==> src/rtl/adder_pkg.sv <==
// Shared definitions for the ripple-carry adder leaf and the datapaths that consume it.
// The result bundle is sized for the widest legal adder so one type fits every instance.
package adder_pkg;

  localparam int ADDER_WIDTH_DEFAULT = 4;
  localparam int ADDER_WIDTH_MAX     = 64;

  typedef struct packed {
    logic [ADDER_WIDTH_MAX-1:0] sum;
    logic                       cout;
    logic                       overflow;
  } adder_result_t;

  // Zero-extends a narrow sum into the common result bundle.
  function automatic adder_result_t pack_result(
    input logic [ADDER_WIDTH_MAX-1:0] sum,
    input logic                       cout,
    input logic                       overflow
  );
    adder_result_t r;
    r.sum      = sum;
    r.cout     = cout;
    r.overflow = overflow;
    return r;
  endfunction

endpackage

==> src/rtl/full_adder.sv <==
// One-bit full-adder cell; the ripple adder chains WIDTH of these.
module full_adder (
  input  logic x,
  input  logic y,
  input  logic ci,
  output logic s,
  output logic co
);

  logic p;

  assign p  = x ^ y;
  assign s  = p ^ ci;
  assign co = (x & y) | (ci & p);

endmodule

==> src/rtl/ripple_carry_adder_structural.sv <==
// WIDTH-bit structural ripple-carry adder with a single registered output stage.
// sum/cout/overflow hold while idle; out_valid pulses one cycle after each accepted input.
module ripple_carry_adder_structural
  import adder_pkg::*;
#(
  parameter int WIDTH = ADDER_WIDTH_DEFAULT
) (
  input  logic             clk,
  input  logic             rst,
  input  logic             in_valid,
  input  logic [WIDTH-1:0] a,
  input  logic [WIDTH-1:0] b,
  input  logic             cin,
  output logic [WIDTH-1:0] sum,
  output logic             cout,
  output logic             overflow,
  output logic             out_valid
);

  logic [WIDTH-1:0] s_comb;
  logic             cout_comb;
  logic             carry_into_msb;
  logic             overflow_comb;

  // Each cell owns its carry-in/carry-out so the ripple chain is a plain
  // cell-to-cell path rather than a self-referencing carry vector.
  for (genvar i = 0; i < WIDTH; i++) begin : g_cell
    logic ci;
    logic co;

    if (i == 0) begin : g_first
      assign ci = cin;
    end else begin : g_rest
      assign ci = g_cell[i-1].co;
    end

    full_adder u_fa (
      .x  (a[i]),
      .y  (b[i]),
      .ci (ci),
      .s  (s_comb[i]),
      .co (co)
    );
  end

  assign cout_comb      = g_cell[WIDTH-1].co;
  assign carry_into_msb = g_cell[WIDTH-1].ci;
  assign overflow_comb  = cout_comb ^ carry_into_msb;

  logic [WIDTH-1:0] sum_d, sum_q;
  logic             cout_d, cout_q;
  logic             overflow_d, overflow_q;
  logic             out_valid_d, out_valid_q;

  always_comb begin
    sum_d       = sum_q;
    cout_d      = cout_q;
    overflow_d  = overflow_q;
    out_valid_d = 1'b0;
    if (in_valid) begin
      sum_d       = s_comb;
      cout_d      = cout_comb;
      overflow_d  = overflow_comb;
      out_valid_d = 1'b1;
    end
  end

  always_ff @(posedge clk) begin
    if (rst) begin
      sum_q       <= '0;
      cout_q      <= 1'b0;
      overflow_q  <= 1'b0;
      out_valid_q <= 1'b0;
    end else begin
      sum_q       <= sum_d;
      cout_q      <= cout_d;
      overflow_q  <= overflow_d;
      out_valid_q <= out_valid_d;
    end
  end

  assign sum       = sum_q;
  assign cout      = cout_q;
  assign overflow  = overflow_q;
  assign out_valid = out_valid_q;

endmodule

==> config.mk <==
export PLATFORM = ihp-sg13g2
export DESIGN_NAME = ripple_carry_adder_structural
export DESIGN_NICKNAME = d
export VERILOG_FILES = /design/src/rtl/adder_pkg.sv /design/src/rtl/full_adder.sv /design/src/rtl/ripple_carry_adder_structural.sv
export SDC_FILE = /design/constraint.sdc
export NUM_CORES = 1
export LEC_CHECK = 0
export BUFFER_PORTS_ARGS = -buffer_cell sg13g2_buf_2
export CORE_AREA = 20 20 83 86
export DETAILED_ROUTE_END_ITERATION = 8
export DIE_AREA = 0 0 103 106
export GPL_TIMING_DRIVEN = 1
export HOLD_SLACK_MARGIN = 0.02
export PLACE_DENSITY = 0.38
export SYNTH_ARGS = -nofsm -noshare
export SYNTH_HDL_FRONTEND = slang
export SYNTH_SLANG_ARGS = --single-unit
==> constraint.sdc <==
create_clock -name clk -period 1.83 [get_ports clk]
set_input_delay 0.0915 -clock clk [delete_from_list [all_inputs] [get_ports clk]]
set_output_delay 0.0915 -clock clk [all_outputs]
set_load 0.02 [all_outputs]
# ---- Word level (Yosys, flattened, before mapping)
# Index checks and enable logic that the tools add are counted.
dict set report classes {
  add_sub_neg 0
  n_mul 0
  div 0
  magnitude_cmp 0
  n_eq_ne 0
  shift 0
  muxes 1
  n_bitwise 21
  n_reduce_logical 0
}
# op count
set op_table {}
lappend op_table {{$xor A1 B1 Y1} 9}
lappend op_table {{$and A1 B1 Y1} 8}
lappend op_table {{$or A1 B1 Y1} 4}
lappend op_table {{$mux W1} 1}
dict set report word_totals {
  register_bits 7
  latchBits 0
  ram_bits 0
  rom_bits 0
  in_bits 12
  output_inout_bits 7
  word_cells 26
  memories 0
}

# ---- Longest topological paths before layout
# Gate-level depths: netlist of run 1.
dict set report logic_depth {
  depth_word 10
  depth_mapped 6
  ltp_nobuf 6
}

# ---- Modules after synthesis
# From an unflattened synthesis of run 1, not the netlist that was laid out.
dict set report unflattened {
  hier_cells 49
  area_unflattened_um2 758.4
}
# mod n_inst cells_per_inst area_each_um2 seq_area_each_um2
set modules_own_cells {}
lappend modules_own_cells {ripple_carry_adder_structural 1 29 547.9 342.9}
lappend modules_own_cells {full_adder 4 5 52.6 0.0}

# ---- Worst setup path before layout of run 1
# OpenSTA, ideal clock, no wires.
dict set report synth_path {
  path_kind {in2reg}
  start {input port b[0]}
  end {register cout_q, in the netlist cout}
  setup_time_ps 122
  t_arrival_ps 619
  t_required_ps 1708
  setup_slack_ps 1090
  cell_stages 5
  n_path_buf 0
  path_cell_list {o21ai_1 a21oi_2 a21oi_2 or3_2 a21oi_2}
}
dict set report synth_between {
  elab_chain_cells 9
  elab_cells_between_ends 10
  classes_between {bitwise: 10}
}
# element line
set synth_rtl {}
lappend synth_rtl {{from (decl)} ripple_carry_adder_structural.sv:12} ;# input logic [WIDTH-1:0] b,
lappend synth_rtl {{$xor A1 B1 Y1} full_adder.sv:12} ;# assign p = x ^ y;
lappend synth_rtl {{$and A1 B1 Y1} full_adder.sv:14} ;# assign co = (x & y) | (ci & p);
lappend synth_rtl {{$or A1 B1 Y1 (*)} full_adder.sv:14}
lappend synth_rtl {{$and A1 B1 Y1 (*)} full_adder.sv:14}
lappend synth_rtl {{$or A1 B1 Y1 (*)} full_adder.sv:14}
lappend synth_rtl {{$and A1 B1 Y1 (*)} full_adder.sv:14}
lappend synth_rtl {{$or A1 B1 Y1 (*)} full_adder.sv:14}
lappend synth_rtl {{$and A1 B1 Y1 (*)} full_adder.sv:14}
lappend synth_rtl {{$or A1 B1 Y1 (*)} full_adder.sv:14}
lappend synth_rtl {{to (signal assigned)} ripple_carry_adder_structural.sv:76} ;# cout_q <= cout_d;
lappend synth_rtl {{to (decl)} ripple_carry_adder_structural.sv:51} ;# logic cout_d, cout_q;
# Mark *: on every way between the ends. The rest lies on a longest branch, timed or not.
# A chain may end at the register's enable or synchronous reset.

# ---- Final worst setup path of run 1
# Ends and elaborated chain as after synthesis.

==> results of run 1 <==
-- how the worst max path moves through the flow --
stage	from	to	cells past startpoint
2_1_floorplan	b[0]	cout	5
3_3_place_gp	b[0]	cout	6
3_5_place_dp	b[0]	cout	6
5_1_grt	b[0]	sum[3]	6
4_1_cts	b[0]	cout	6
6_report	b[0]	cout	6
-- per-layer routing --
| layer | GRT usage [%] | wire length, um |
|---|---|---|
| Metal4 | 0 | 0 |
| Metal3 | 3.23 | 639 |
| Metal5 | 0 | 0 |
| Metal2 | 6.76 | 1000 |
-- cell type report --
| type | instances | area (sq um) | share of cell area [%] |
|---|---|---|---|
| multi-input combinational | 42 | 435 | 41.7 |
| sequential | 7 | 343 | 32.9 |
| timing repair buffer | 19 | 171 | 16.3 |
| tie | 7 | 50.8 | 4.87 |
| clock buffer | 3 | 27.2 | 2.61 |
| inverter | 2 | 10.9 | 1.04 |
| clock inverter | 1 | 5.44 | 0.522 |
-- cells by family (layout without fill, tap and decap cells) --
logic type / count (synthesis) / count (layout)
AO/OA/AOI/OAI: 12 / 12
buffers and inverters: 3 / 25
other: 1 / 7
flip-flops: 7 / 7
AND/OR/NAND/NOR: 22 / 22
multiplexers: 1 / 1
XOR/XNOR: 7 / 7
-- worst register-to-register path, stage delays in order (launching register included) --
cell	delay (ns)
dfrbpq_1	0.20
nand2_1	0.07
o21ai_1	0.05
mux2_1	0.11
-- through the flow --
step | util (%) | hold slack (ns) | total power [mW] | cell area [sq um] | cells
2_1_floorplan | - | 0.147 | 0.268 | 849 | 59
3_3_place_gp | 26.8 | 0.239 | 0.296 | 1010 | 77
3_5_place_dp | 26.8 | 0.237 | 0.296 | 1010 | 77
4_1_cts | 27.6 | 0.0675 | 0.368 | 1040 | 81
5_1_grt | 27.6 | 0.0639 | 0.382 | 1040 | 81
6_report | 27.6 | 0.0701 | 0.365 | 1040 | 81
-- sequential cells by signal, summed over array words and instances (netlist names) --
name,cells
cout,1
out_valid,1
overflow,1
sum,4
-- power by group through the flow --
stage	clock (mW)	combinational (mW)	sequential, mW
global route	0.0818	0.0750	0.225
global placement	0	0.0687	0.227
floorplan	0	0.0342	0.233
detailed placement	0	0.0684	0.227
finish	0.0738	0.0672	0.224
CTS	0.0752	0.0688	0.224
-- cell usage in the layout, fill, tap and decap left out --
cell type / instances
a21oi_1: 3
a21oi_2: 3
a22oi_1: 2
and2_1: 2
buf_1: 1
buf_2: 21
dfrbpq_1: 7
inv_1: 3
mux2_1: 1
nand2_1: 8
nand3_1: 1
nor2_1: 6
nor2_2: 1
nor2b_1: 2
o21ai_1: 4
or3_2: 1
or4_1: 1
tiehi: 7
xnor2_1: 5
xor2_1: 2
==> impl_metrics.tcl, run 1 <==
set metrics [dict create \
    status "finished clean" \
    slew_headroom_pct 94.4 \
    yosysWarnings 1 \
    synth.most_common_cell "nand2_1" \
    switching_share_pct 21.8 \
    hold_depth 2 \
    power_frac_clock_pct 20.2 \
    grt_max_degree 8 \
    rr_endpoint "overflow" \
    syn_area_per_cell_sq_um 15.2 \
    synth_top_area_share_pct 42.6 \
    maxSlewViolCount 0 \
    cts_made_buffers 3 \
    r2r_slack_ns 1.29 \
    fmax_mhz 1410 \
    cpPeakStageDelay_ns 0.20 \
    hold_end "sum[1]" \
    synth-seq-cells 7 \
    fp.dieH_um 106 \
    nFillCells 275 \
    drt-wirelength-per-cell_um 20.3 \
    floorplan.initialDensity_pct 21.3 \
    period_share_pct 38.8 \
    n_antenna_cell 0 \
    grt_pass1_wl_mm 2.64 \
    fin_tns_setup_ns 0 \
    min_path_type "primary input to flip-flop" \
    crit_path_max_fanout 4 \
    viasPerCell 4.70 \
    drc 0 \
    num_vias 381 \
    core_area_sq_um 3770 \
    synth_xor_area_share_pct 12.6 \
    syn_area_sq_um 806 \
    finalHoldViolCount 0 \
    ys_top_cells_by_count "nand2_1, dfrbpq_1, nor2_1, xnor2_1, o21ai_1" \
    gr-usage-all-layers_pct 2.36 \
    hp-start "rst" \
    hpwl_mm 1.43 \
    p_int_mw 0.285 \
    worst-slew-pin-transition_ns 0.139 \
    fin_skew_ns 0 \
    ant_nets 0 \
    synthDistinctLibCells 19 \
    rsz0062_at_grt "no" \
    p_per_area_nw_per_um2 350 \
    cp_top_family "compound AO/OA/AOI/OAI gates" \
    antenna_found_initial 0 \
    synth_compound_area_share_pct 16.0 \
    cts_sinks 7 \
    port_buffers 18 \
    drv_cap 0 \
    post-place-ws_ns 0.955 \
    clk_latency_ns 0.15 \
    worst_setup_path_end_kind "flip-flop" \
    dr.pass1.iters 4 \
    synth_comb_area_leader "simple AND/OR/NAND/NOR gates" \
    synthTopCellsByArea "dfrbpq_1, xnor2_1, nand2_1" \
    arrival_ns 0.75 \
    fin_crit_ns 0.710 \
    die_w_um 103 \
    combinationalPowerShare_pct 18.4 \
    power.share.sequential_pct 61.4 \
    cp_slowest_cell "or3_2" \
    drive_above_1_share_pct 32.1 \
    irDropWorstVdd_mv 1.22 \
    overflow 0 \
    startpoint_type "primary input" \
    required_ns 1.87 \
    cts_tree "built" \
    nWellTaps 0 \
    area_growth_pct 29.5 \
    synthSimpleGateAreaFrac_pct 23.2 \
    final_nets 94 \
    fp.dieArea_sq_um 10900 \
    clockRootBuffer "buf_2" \
    postCtsHoldBufs 0 \
    htreeDepth 1 \
    reg2reg_depth 3 \
    yosys-mux-area-fraction_pct 2.25 \
    routabilityCongestion 0.488 \
    post-cts-setup-buffer-count 0 \
    clock_path_buffers 2 \
    setup_viol 0 \
    clk_pin_slew_ns 0.05 \
    rows 16 \
    leakage_nw 172 \
    wirelength_mm 1.64 \
    synth_cells 53 \
    grt_pass1_vias 429 \
    r2r-start "overflow" \
    drv_fanout 0 \
    postLayoutSetupSlackWorst_ns 1.12 \
    ios 19 \
    synth_top_flop_cell "dfrbpq_1" \
    drtIter0Drc 4 \
    p_sw_mw 0.0795 \
    ctsResizeCount 0 \
    path_common_cell "a21oi_2" \
    crit_chain "buf_2, o21ai_1, a21oi_2, a21oi_2, or3_2, a21oi_2" \
    ys_seq_area_share_pct 42.6 \
    yosys.area.top_type "dfrbpq_1" \
    critPathBufInv 1 \
    path_class "primary input to flip-flop" \
]
(Power assumes the default switching activity.)
==> inputs of run 2 (changes only) <==
Settings changed: ABC_AREA from default to 1, PLACE_DENSITY 0.38 to 0.36.
Clock period 1.83 ns to 0.8 ns, I/O delays scaled along.
==> run 2 against run 1 <==
  * Synthesized cell count is 7.5% lower
  * Combinational power is 110% higher
  * Utilization is 1.5 points lower
  * Sequential share of layout area is 1.9 points higher
  * Highest routed layer unchanged
  * Register-to-register slack worse by 0.93 ns
  * Die area stayed put
  * Critical path type unchanged
==> impl_metrics.tcl, run 2 <==
set metrics [dict create \
    synth_cells 49 \
    drv_cap 0 \
    worst_setup_path_end_kind "flip-flop" \
    grt_use_metal2_pct 4.74 \
    drv_fanout 0 \
    drc 0 \
    synthDistinctLibCells 15 \
    fmax_mhz 1610 \
    grt_pass1_vias 374 \
    htreeDepth 1 \
    grt_pass1_wl_mm 2.10 \
    min_path_type "primary input to flip-flop" \
    finalHoldViolCount 0 \
    irDropWorstVdd_mv 1.46 \
    fin_crit_ns 0.620 \
    startpoint_type "primary input" \
    nWellTaps 0 \
    cts_sinks 7 \
    die_w_um 103 \
    grt-busiest-layer "Metal2" \
    fp.dieArea_sq_um 10900 \
    cpPeakStageDelay_ns 0.10 \
    nFillCells 288 \
    drt-wirelength-per-cell_um 17.9 \
    synth.most_common_cell "nand2_1" \
    antenna_found_initial 0 \
    fin_skew_ns 0 \
    synth_top_area_share_pct 46.4 \
    fin_area_sq_um 985 \
    clockRootBuffer "buf_2" \
    cp_slowest_cell "o21ai_1" \
    ctsResizeCount 0 \
    switching_share_pct 20.5 \
    path_class "primary input to flip-flop" \
    dr.pass1.iters 2 \
    required_ns 0.83 \
    viasPerCell 4.23 \
    rsz0062_at_grt "no" \
    power_frac_clock_pct 19.6 \
    use_metal3_pct 3.16 \
    setup_viol 0 \
    synth_comb_area_leader "simple AND/OR/NAND/NOR gates" \
    synthSimpleGateAreaFrac_pct 21.6 \
    cts_tree "built" \
    leakage_nw 174 \
    final_common_cell "buf_2" \
    dpl_cell_area_sq_um 953 \
    synth_xor_area_share_pct 11.8 \
    routabilityCongestion 0.493 \
    combinationalPowerShare_pct 17.5 \
    drive_above_1_share_pct 32.9 \
    ys_top_cells_by_count "nand2_1, dfrbpq_1, a21oi_1, o21ai_1" \
    synth_compound_area_share_pct 13.5 \
    yosys-mux-area-fraction_pct 0 \
    gr-usage-all-layers_pct 1.92 \
    drtIter0Drc 6 \
    syn_area_per_cell_sq_um 15.1 \
    n_antenna_cell 0 \
    arrival_ns 0.65 \
    syn_area_sq_um 738 \
    floorplan.initialDensity_pct 19.6 \
    p_per_area_nw_per_um2 824 \
    grt_use_metal4_pct 0 \
    clk_latency_ns 0.15 \
    postCtsHoldBufs 0 \
    status "finished clean" \
    grt_max_degree 9 \
    largest_register_ffs 4 \
    num_vias 334 \
    final_nets 92 \
    synthTopCellsByArea "dfrbpq_1, nand2_1, a21oi_1" \
    hpwl_mm 1.25 \
    synth-seq-cells 7 \
    layout_common_cells "buf_2, nand2_1, dfrbpq_1, tiehi, a21oi_1" \
    period_share_pct 77.4 \
    ant_nets 0 \
    fp.dieH_um 106 \
    power.share.sequential_pct 63.0 \
    yosys.area.top_type "dfrbpq_1" \
    wirelength_mm 1.42 \
    slew_headroom_pct 94.1 \
    post-cts-setup-buffer-count 0 \
    clk_pin_slew_ns 0.05 \
    crit_chain "buf_2, inv_4, o21ai_1, nand2_1, nand2_2, nand2_2, nand3_1, nand3_1, a21oi_1" \
    rows 16 \
    synth_top_flop_cell "dfrbpq_1" \
    clock_path_buffers 2 \
    core_area_sq_um 3770 \
    ios 19 \
    p_sw_mw 0.167 \
    worst-slew-pin-transition_ns 0.147 \
    overflow 0 \
    area_growth_pct 33.4 \
    maxSlewViolCount 0 \
    crit_path_max_fanout 2 \
    p_int_mw 0.645 \
    port_buffers 18 \
    fin_tns_setup_ns 0 \
    ys_seq_area_share_pct 46.4 \
    cts_made_buffers 3 \
    yosysWarnings 1 \
]
-- run 2: final timing paths --
check | start | cells past startpoint | endpoint | slack [ns]
max | cin | 9 | overflow | 0.18
max reg2reg | sum[3] | 2 | sum[3] | 0.36
min | rst | 2 | overflow | 0.03
min reg2reg | cout | 2 | cout | 0.31
-- run 2: area by class of cell --
type,count,area [sq um],area share (%)
clock buffers,3,27.2,2.76
clock inverters,1,5.44,0.552
inverters,4,27.2,2.76
multi-input cells,36,347,35.2
flip-flops and latches,7,343,34.8
tie cells,7,50.8,5.16
repair buffers,21,185,18.8
-- run 2: power groups by stage --
| stage | clock, mW | sequential [mW] | combinational (mW) |
|---|---|---|---|
| 2_1_floorplan | 0 | 0.533 | 0.0705 |
| 3_3_place_gp | 0 | 0.518 | 0.145 |
| 3_5_place_dp | 0 | 0.518 | 0.145 |
| 4_1_cts | 0.166 | 0.511 | 0.146 |
| 5_1_grt | 0.177 | 0.513 | 0.159 |
| 6_report | 0.159 | 0.511 | 0.142 |
-- run 2: stage by stage --
stage               instances  worst slack (ns)  total power, mW  utilization, %  hold slack (ns)
global placement           75            0.0128            0.663            25.2            0.184
detailed placement         75           0.00343            0.663            25.2            0.184
finish                     79             0.180            0.812            26.1           0.0268
floorplan                  55             0.141            0.603               -           0.0927
CTS                        79             0.164            0.823            26.1           0.0215
global route               79             0.112            0.849            26.1           0.0226
-- run 2: cells by family (layout without fill, tap and decap cells) --
group,after synthesis,count (layout)
other cells,1,7
xor+xnor,6,6
flops,7,7
buf+inv,5,29
compound gates,11,11
simple gates,19,19
-- run 2: routing by layer --
layer	wire, um	vias to the layer above
Metal5	0	-
Metal1	-	216
Metal4	0	0
Metal3	630	0
Metal2	787	118
-- run 2: critical path, delay by kind of cell --
family | cells | cell delay [ns]
simple gates | 5 | 0.34
compound gates | 2 | 0.17
buf+inv | 2 | 0.09
==> inputs of run 3 (changes only) <==
Settings changed: ABC_AREA 1 to 0, PLACE_DENSITY 0.36 to 0.38.
==> run 3 against run 2 <==
  * Power is 4.8% higher
  * Register-to-register slack worse by 0.10 ns
  * Combinational power is 18% higher
  * Die area stayed put
  * Sequential cell count stayed put
  * Utilization is 3.7 points higher
  * First-iteration DRC count grew to 4.2 times the previous value
  * Sequential power hardly changed
==> impl_metrics.tcl, run 3 (same netlist as run 1, synthesis figures left out) <==
set metrics [dict create \
    n_antenna_cell 0 \
    maxSlewViolCount 0 \
    ant_nets 0 \
    ios 19 \
    gr-usage-all-layers_pct 2.48 \
    worst-slew-pin-transition_ns 0.130 \
    grt_pass1_vias 476 \
    fin_area_sq_um 1130 \
    slew_headroom_pct 94.8 \
    rows 16 \
    required_ns 0.84 \
    port_buffers 18 \
    routabilityCongestion 0.488 \
    clk_pin_slew_ns 0.06 \
    clockRootBuffer "buf_2" \
    fin_tns_setup_ns 0 \
    num_vias 432 \
    layout_common_cells "buf_2, nand2_1, buf_1" \
    drive_above_1_share_pct 28.9 \
    drv_cap 0 \
    drv_fanout 0 \
    hold_depth 3 \
    fp.dieH_um 106 \
    hpwl_mm 1.49 \
    final_util_pct 29.9 \
    area_growth_pct 39.9 \
    fmax_mhz 1590 \
    power.share.sequential_pct 60.2 \
    clk_latency_ns 0.15 \
    cts_made_buffers 3 \
    nFillCells 266 \
    antenna_found_initial 0 \
    arrival_ns 0.67 \
    irDropWorstVdd_mv 1.27 \
    rsz0062_at_grt "no" \
    cts_sinks 7 \
    drc 0 \
    period_share_pct 78.8 \
    cts_tree "built" \
    power_mw 0.851 \
    final_common_cell "buf_2" \
    viasPerCell 4.80 \
    power_frac_clock_pct 20.1 \
    wirelength_mm 1.76 \
    reg2reg_depth 3 \
    path_class "primary input to flip-flop" \
    crit_path_max_fanout 4 \
    final_nets 103 \
    fin_crit_ns 0.631 \
    dpl_cell_area_sq_um 1060 \
    core_area_sq_um 3770 \
    nWellTaps 0 \
    floorplan.initialDensity_pct 21.3 \
    overflow 0 \
    clock_path_buffers 2 \
    p_sw_mw 0.187 \
    drt-wirelength-per-cell_um 19.6 \
    p_per_area_nw_per_um2 755 \
    ctsResizeCount 0 \
    grt_max_degree 8 \
    dr.pass1.iters 4 \
    combinationalPowerShare_pct 19.7 \
    p_int_mw 0.664 \
    place_inst 84 \
    largest_register_ffs 4 \
    final_cells 90 \
    fp.dieArea_sq_um 10900 \
    status "finished clean" \
    min_path_type "primary input to flip-flop" \
    finalHoldViolCount 0 \
    switching_share_pct 22.0 \
    grt_pass1_wl_mm 2.86 \
    leakage_nw 169 \
    die_w_um 103 \
    worst_setup_path_end_kind "flip-flop" \
    setup_viol 0 \
    htreeDepth 1 \
    startpoint_type "primary input" \
    fin_skew_ns 0 \
    drtIter0Drc 25 \
]
## run 3: per-stage QoR
stage               setup WS [ns]  hold WS, ns
floorplan                   0.111       0.0959
global placement          0.00255        0.189
detailed placement        0.00145        0.195
CTS                         0.166       0.0231
global route               0.0785        0.126
finish                      0.169        0.119
## run 3: final timing paths
check / startpoint / endpoint / slack [ns]
worst max-delay path: b[0] / cout / 0.17
worst min-delay path: in_valid / out_valid / 0.12
worst max register to register: overflow / overflow / 0.26
worst min register to register: sum[2] / sum[2] / 0.32
## run 3: area by class of cell
type / count / area (sq um) / share of cell area (%)
Sequential cell: 7 / 343 / 30.4
Tie cell: 7 / 50.8 / 4.51
Timing Repair Buffer: 28 / 254 / 22.5
Inverter: 2 / 10.9 / 0.966
Clock buffer: 3 / 27.2 / 2.42
Clock inverter: 1 / 5.44 / 0.483
Multi-Input combinational cell: 42 / 435 / 38.6
## run 3: timing repair
action,4_1_cts,5_1_grt
hold endpoints to repair,1,1
hold buffers,1,1
setup buffers,0,0
## run 3: power by group through the flow
stage | registers, mW | logic, mW | clock network (mW)
2_1_floorplan | 0.534 | 0.0783 | 0
3_3_place_gp | 0.519 | 0.165 | 0
3_5_place_dp | 0.520 | 0.164 | 0
4_1_cts | 0.512 | 0.168 | 0.181
5_1_grt | 0.514 | 0.187 | 0.195
6_report | 0.512 | 0.167 | 0.171
## run 3: routing by layer
metal   routed length, um  track usage [%]  up-vias
Metal1                  -                -      247
Metal2               1030             6.57      181
Metal3                728             3.75        4
Metal4                  1                0        0
Metal5                  0                0        -
## run 3: worst max-delay path: stages
cell and delay (ns):
buf_2 0.06, o21ai_1 0.09, a21oi_2 0.11, a21oi_2 0.10
or3_2 0.20, a21oi_2 0.06
